===== config.mk =====
export PLATFORM = asap7
export DESIGN_NAME = mesh_router_5p
export DESIGN_NICKNAME = d
export VERILOG_FILES = /design/src/rtl/mesh_router_5p.sv
export SDC_FILE = /design/constraint.sdc
export NUM_CORES = 2
export LEC_CHECK = 0
export BUFFER_PORTS_ARGS = -buffer_cell BUFx2_ASAP7_75t_R
export CORE_ASPECT_RATIO = 1.75
export CORE_MARGIN = 1.2
export CORE_UTILIZATION = 43
export CORNER = TC
export CTS_BUF_LIST = BUFx16f_ASAP7_75t_R
export CTS_CLUSTER_SIZE = 14
export DETAILED_ROUTE_END_ITERATION = 8
export GPL_TIMING_DRIVEN = 0
export SLEW_MARGIN = 20
export SYNTH_ARGS = -nofsm -noshare
export SYNTH_HDL_FRONTEND = slang
export SYNTH_SLANG_ARGS = --single-unit

===== constraint.sdc =====
# times in ps, capacitances in fF
create_clock -name clk -period 2530 [get_ports clk]
set_clock_uncertainty 5 [all_clocks]
set_input_delay 506 -clock clk [delete_from_list [all_inputs] [get_ports clk]]
set_output_delay 506 -clock clk [all_outputs]
set_load 2 [all_outputs]

===== src/rtl/mesh_router_5p.sv =====
// Five-port wormhole mesh router: per-input FIFOs with on/off flow control,
// dimension-ordered XY routing and per-output round-robin allocation with packet locking.
module mesh_router_5p #(
  parameter int FLIT_W     = 34,
  parameter int COORD_W    = 4,
  parameter int FIFO_DEPTH = 8,
  parameter int OFF_THR    = 6,
  parameter int ON_THR     = 3
) (
  input  logic                clk,
  input  logic                reset,
  input  logic [COORD_W-1:0]  i_my_x,
  input  logic [COORD_W-1:0]  i_my_y,
  input  logic [5*FLIT_W-1:0] i_flit,
  input  logic [4:0]          i_valid,
  output logic [4:0]          o_on_off,
  output logic [5*FLIT_W-1:0] o_flit,
  output logic [4:0]          o_valid,
  input  logic [4:0]          i_on_off,
  output logic [4:0]          o_overflow
);
  localparam int NP = 5;
  localparam int AW = $clog2(FIFO_DEPTH);
  localparam int CW = AW + 1;
  localparam logic [1:0] T_TAIL   = 2'b10;
  localparam logic [1:0] T_SINGLE = 2'b11;

  logic [FLIT_W-1:0] front [NP];
  logic [2:0]        route [NP];
  logic [NP-1:0]     not_empty;
  logic [NP-1:0]     is_head;
  logic [NP-1:0]     pop;

  for (genvar gi = 0; gi < NP; gi++) begin : g_in
    logic [FLIT_W-1:0]  mem [FIFO_DEPTH];
    logic [AW-1:0]      wr_ptr_reg;
    logic [AW-1:0]      rd_ptr_reg;
    logic [CW-1:0]      count_reg;
    logic               on_off_reg;
    logic               overflow_reg;
    logic               full;
    logic               wr_en;
    logic [FLIT_W-1:0]  head_flit;
    logic [COORD_W-1:0] dest_x;
    logic [COORD_W-1:0] dest_y;
    logic [2:0]         dir;

    // Full is judged on pre-read occupancy, so write+read of a full FIFO still drops.
    assign full  = (count_reg == CW'(FIFO_DEPTH));
    assign wr_en = i_valid[gi] && !full;

    always_ff @(posedge clk) begin
      if (wr_en) mem[wr_ptr_reg] <= i_flit[gi*FLIT_W +: FLIT_W];
    end

    always_ff @(posedge clk) begin
      if (reset) begin
        wr_ptr_reg   <= '0;
        rd_ptr_reg   <= '0;
        count_reg    <= '0;
        on_off_reg   <= 1'b1;
        overflow_reg <= 1'b0;
      end else begin
        if (wr_en)   wr_ptr_reg <= wr_ptr_reg + AW'(1);
        if (pop[gi]) rd_ptr_reg <= rd_ptr_reg + AW'(1);
        count_reg <= count_reg + CW'(wr_en) - CW'(pop[gi]);
        if (i_valid[gi] && full) overflow_reg <= 1'b1;
        // Flag follows the occupancy left by the previous edge, i.e. it lags one cycle.
        if (count_reg >= CW'(OFF_THR))     on_off_reg <= 1'b0;
        else if (count_reg <= CW'(ON_THR)) on_off_reg <= 1'b1;
      end
    end

    assign head_flit = mem[rd_ptr_reg];
    assign dest_x    = head_flit[2*COORD_W-1:COORD_W];
    assign dest_y    = head_flit[COORD_W-1:0];

    always_comb begin
      if (dest_x > i_my_x)      dir = 3'd2;
      else if (dest_x < i_my_x) dir = 3'd4;
      else if (dest_y > i_my_y) dir = 3'd1;
      else if (dest_y < i_my_y) dir = 3'd3;
      else                      dir = 3'd0;
    end

    assign front[gi]      = head_flit;
    assign route[gi]      = dir;
    assign not_empty[gi]  = (count_reg != '0);
    assign is_head[gi]    = (head_flit[FLIT_W-1] == head_flit[FLIT_W-2]);
    assign o_on_off[gi]   = on_off_reg;
    assign o_overflow[gi] = overflow_reg;
  end

  function automatic logic [2:0] wrap5(input int v);
    return 3'(v % NP);
  endfunction

  logic [NP-1:0]     lock_reg, lock_next;
  logic [2:0]        owner_reg [NP];
  logic [2:0]        owner_next [NP];
  logic [2:0]        rr_reg [NP];
  logic [2:0]        rr_next [NP];
  logic [2:0]        src [NP];
  logic [NP-1:0]     send;
  logic [FLIT_W-1:0] flit_reg [NP];
  logic [NP-1:0]     valid_reg;

  always_comb begin
    lock_next = lock_reg;
    send      = '0;
    pop       = '0;
    for (int q = 0; q < NP; q++) begin
      owner_next[q] = owner_reg[q];
      rr_next[q]    = rr_reg[q];
      src[q]        = '0;
    end
    for (int q = 0; q < NP; q++) begin
      if (i_on_off[q]) begin
        if (lock_reg[q]) begin
          // Body/tail flits follow the lock; their routing bits are ignored.
          if (not_empty[owner_reg[q]]) begin
            send[q] = 1'b1;
            src[q]  = owner_reg[q];
          end
        end else begin
          for (int k = 0; k < NP; k++) begin
            if (!send[q] && not_empty[wrap5(int'(rr_reg[q]) + k)] &&
                is_head[wrap5(int'(rr_reg[q]) + k)] &&
                route[wrap5(int'(rr_reg[q]) + k)] == 3'(q)) begin
              send[q]       = 1'b1;
              src[q]        = wrap5(int'(rr_reg[q]) + k);
              rr_next[q]    = wrap5(int'(rr_reg[q]) + k + 1);
              owner_next[q] = wrap5(int'(rr_reg[q]) + k);
              lock_next[q]  = (front[src[q]][FLIT_W-1:FLIT_W-2] != T_SINGLE);
            end
          end
        end
        if (send[q]) begin
          pop[src[q]] = 1'b1;
          if (front[src[q]][FLIT_W-1:FLIT_W-2] == T_TAIL) lock_next[q] = 1'b0;
        end
      end
    end
  end

  always_ff @(posedge clk) begin
    if (reset) begin
      lock_reg  <= '0;
      valid_reg <= '0;
      for (int q = 0; q < NP; q++) begin
        owner_reg[q] <= '0;
        rr_reg[q]    <= '0;
        flit_reg[q]  <= '0;
      end
    end else begin
      lock_reg  <= lock_next;
      valid_reg <= send;
      for (int q = 0; q < NP; q++) begin
        owner_reg[q] <= owner_next[q];
        rr_reg[q]    <= rr_next[q];
        if (send[q]) flit_reg[q] <= front[src[q]];
      end
    end
  end

  for (genvar gi = 0; gi < NP; gi++) begin : g_out
    assign o_flit[gi*FLIT_W +: FLIT_W] = flit_reg[gi];
  end
  assign o_valid = valid_reg;

endmodule


==> metrics.md <==
| Metric | Value |
|---|---|
| Lkg Pwr | `about 1300 nW` |
| CP endpoint kind | `flop` |
| WP data required | `~2600 ps` |
| Largest family of logic cells by synthesized area | `compound AO/OA/AOI/OAI gates` |
| DR WL/cell | `a little over 4 um` |
| Clock power share | `between 10% and 20%` |
| Fmax achieved | `723.2 MHz` |
| Post-DP HPWL | `39350 um` |
| Post-cts hold buffer count | `0` |
| Post-synth top area cell | `DFFHQNx1` |
| Setup WS post-layout | `around 1100 ps` |
| Relative max-transition margin | `40.47%` |
| DRT iter0 DRCs | `approximately 2.6k` |
| Syn-to-layout area delta | `7.048%` |
| Total power | `approximately 0.0053 W` |
| Setup crit start kind | `input pin` |
| Syn Nets | `11.28k` |
| Overall Global Routing Usage | `~17%` |
| #FFs+latches synth | `around 1.6k` |
| Synth top area share | `~36%` |
| Drt via density | `approximately 9.0` |
| Chip width | `44.66 um` |
| Crit-path slowest cell | `AOI211x1` |
| CTS tree | `done` |
| First-pass GRT wire length | `~67000 um` |
| CTS max path bufs | `4` |
| Placed cell count | `about 12k` |
| Tcrit/Tclk final | `a little over half` |
| Top cell by count, worst path | `BUFx2` |
| Post-synthesis simple-gate area fraction | `roughly 26%` |
| Top-level port count | `375` |
| Sequential area share after synthesis | `a little over a third` |
| Vias in the first global route | `96.14k` |
| Share of layout cells above drive strength 1 | `between 20% and 30%` |
| Data arrival, critical path | `around 1500 ps` |
| DR vias | `about 110k` |
| Dpl cell area | `roughly 1400 sq um` |
| Number of flip-flops in the largest register | `about 1.4k` |
| Placeable Area | `3109 sq um` |
| Diodes inserted | `0` |
| Total wire length | `just under 50000 um` |
| Most frequent cells in the layout | `1815 x AO21x1, 1645 x DFFHQNx1, 1513 x NOR2x1, 1197 x BUFx2, 1106 x NAND2x1` |
| WL M4 | `between 5000 and 6000 um` |
| RSZ-0062 raised after global routing | `false` |
| Clk root buf | `BUFx16f` |
| M2 WL | `between 10000 and 15000 um` |
| Routed wl M3 | `between 20000 and 30000 um` |
| Cells after Synth | `~11k` |
| Sw Ratio | `a little over two fifths` |
| Power Internal | `0.003068 W` |
| Post-synth cell types | `58` |
| Ys flop type | `DFFHQNx1` |
| Setup tns final | `0 ps` |
| First-pass detailed-route iteration total | `8` |
| Crit-path leading delay family | `compound AO/OA/AOI/OAI gates` |
| Syn. warnings | `3` |
| Nets | `about 12k` |
| Post-route ant nets | `0` |
| Die H | `approximately 76 um` |
| Flop pwr share | `roughly 28%` |
| Max Cap Viol | `0` |
| Starting Density | `a little over two fifths` |
| Clock Latency Late Sink | `~120 ps` |
| GPL Wtd Cong | `0.7042` |
| Fin crit period | `approximately 1400 ps` |
| PwrDens | `about 3700 nW/um^2` |
| Die footprint | `roughly 3400 sq um` |
| # rows | `about 270` |
| CTS H-tree lvls | `4` |
| Post-Syn Area | `between 1000 and 1500 sq um` |
| CP Max Fanout | `10` |
| Final Setup Violations | `0` |
| Post-cts sizing count | `0` |
| Pin count of the biggest net entering global routing | `15` |
| Max VDD drop | `between 1.5 and 2 mV` |
| Total grt overflow | `0` |
| Clock Pin Slew Worst Setup and Hold Paths | `~12 ps` |
| Adder-cell area share of the yosys netlist | `less than 1%` |
| Finished Cell Area | `between 1000 and 1500 sq um` |
| Fin cells | `between 10k and 15k` |
| TritonCTS Buffers | `approximately 140` |
| Buf/Inv on CP | `4` |
| XOR/XNOR Fraction of Synth Area | `less than 1%` |
| Sw Pwr | `between 0.002 and 0.0025 W` |
| Outcome | `finished, final reports clean` |
| Slowest stage delay, CP | `105 ps` |
| Commonest non-fill, non-tap cell in the layout | `AO21x1` |
| Ys async rst share | `0%` |
| Post-CTS Setup Inserts | `0` |
| Avg Synthesized Cell Area | `approximately 0.12 sq um` |
| Combinational share of power | `about three fifths` |
| Worst path cell trace | `BUFx2 -> INVx1 -> NOR3x1 -> AOI211x1 -> AOI21x1 -> BUFx2 -> OA222x2 -> AO211x2 -> AOI221x1 -> OR4x1 -> BUFx2 -> OA21x2 -> OAI21x1 -> AOI21x1 -> AOI211x1 -> XOR2x2 -> OR2x6 -> FAx1 -> XNOR2x2 -> XNOR2x2 -> AND2x2` |
| Ranking of synthesized cells by area | `DFFHQNx1 36%, AO21x1 12%, NOR2x1 9.8%` |
| Crit Path Class | `input pin to flop` |
| IO buf count | `around 360` |
| HP Class | `flop to flop` |
| DRC | `0` |
| Slew @ Worst Pin | `between 150 and 200 ps` |
| Clock sink count | `around 1.6k` |
| Compound-Gate Fraction of Synth Area | `29.80%` |
| Slew Limit Fails | `0` |
| Final Hold Fails | `0` |
| Pre-CTS setup slack | `around 1100 ps` |
==> power groups by stage <==
stage	combinational (W)	clock, W	sequential, W
after global placement	0.00302	0	0.00149
after CTS	0.00305	0.000699	0.00147
after global routing	0.00317	0.000723	0.00149
after detailed placement	0.00303	0	0.00149
final	0.00312	0.000698	0.00147
after floorplan	0.00244	0	0.00147
==> final cells by class <==
type,instances,area (sq um)
inverters,831,36.54
flip-flops and latches,1645,479.7
fillers,15959,1670
plain buffers,889,67.08
well taps,683,19.92
clock inverters,10,2.070
clock buffers,144,46.19
repair buffers,364,26.54
multi-input cells,7719,760.5
==> synthesized netlist by cell type (all sizes together), types with 3 or more instances <==
| cell | count |
|---|---|
| NAND2 | 1107 |
| AO33 | 47 |
| OA21 | 205 |
| AOI22 | 21 |
| OR5 | 3 |
| OR2 | 215 |
| AND4 | 60 |
| XNOR2 | 59 |
| OA222 | 4 |
| NOR2 | 1514 |
| OAI21 | 223 |
| FA | 5 |
| AND5 | 14 |
| AOI21 | 79 |
| AO32 | 106 |
| NOR3 | 25 |
| OA33 | 7 |
| AND2 | 218 |
| AOI211 | 91 |
| AO222 | 4 |
| OAI22 | 48 |
| OR4 | 40 |
| MAJ | 20 |
| NAND3 | 9 |
| OR3 | 447 |
| AOI221 | 16 |
| INV | 831 |
| OA22 | 7 |
| AO22 | 15 |
| AO31 | 13 |
| BUF | 889 |
| XOR2 | 10 |
| AO21 | 1818 |
| AO211 | 37 |
| AO221 | 50 |
| AND3 | 234 |
| DFFHQN | 1645 |
| OA211 | 930 |
| OA31 | 17 |
==> kinds of logic after synthesis <==
group,Yosys count
AO/OA/AOI/OAI,3739
XOR/XNOR,69
buffers and inverters,1720
flip-flops,1645
AND/OR/NAND/NOR,3886
adder cells (fa/ha/maj),25
==> worst paths after layout <==
check	startpoint	end	slack (ps)	cells past startpoint
max	i_my_x[2]	g_in[3].count_reg[2]	1147	21
min	flit_reg[0][20]	flit_reg[0][20]	47	1
max reg2reg	flop	g_in[3].count_reg[2]	1387	21
min reg2reg	flit_reg[0][20]	flit_reg[0][20]	47	1
==> routing by layer <==
metal  part of all wire [%]  GRT usage (%)  up-vias
M7                    0.068        0.07560        -
M6                    0.099              0       10
M5                      7.9          8.059       62
M4                       12          5.575     1631
M3                       51          36.66     8424
M2                       29          30.63    60868
M1                        -              -    38973
==> per-stage QoR <==
stage	hold slack, ps	utilization (%)
after global routing	47.96	46.27
after floorplan	45.16	-
after global placement	46.87	44.72
after CTS	47.11	46.27
after detailed placement	46.92	44.72
final	46.98	46.27
Note: power is estimated with default switching activity, not from simulation.
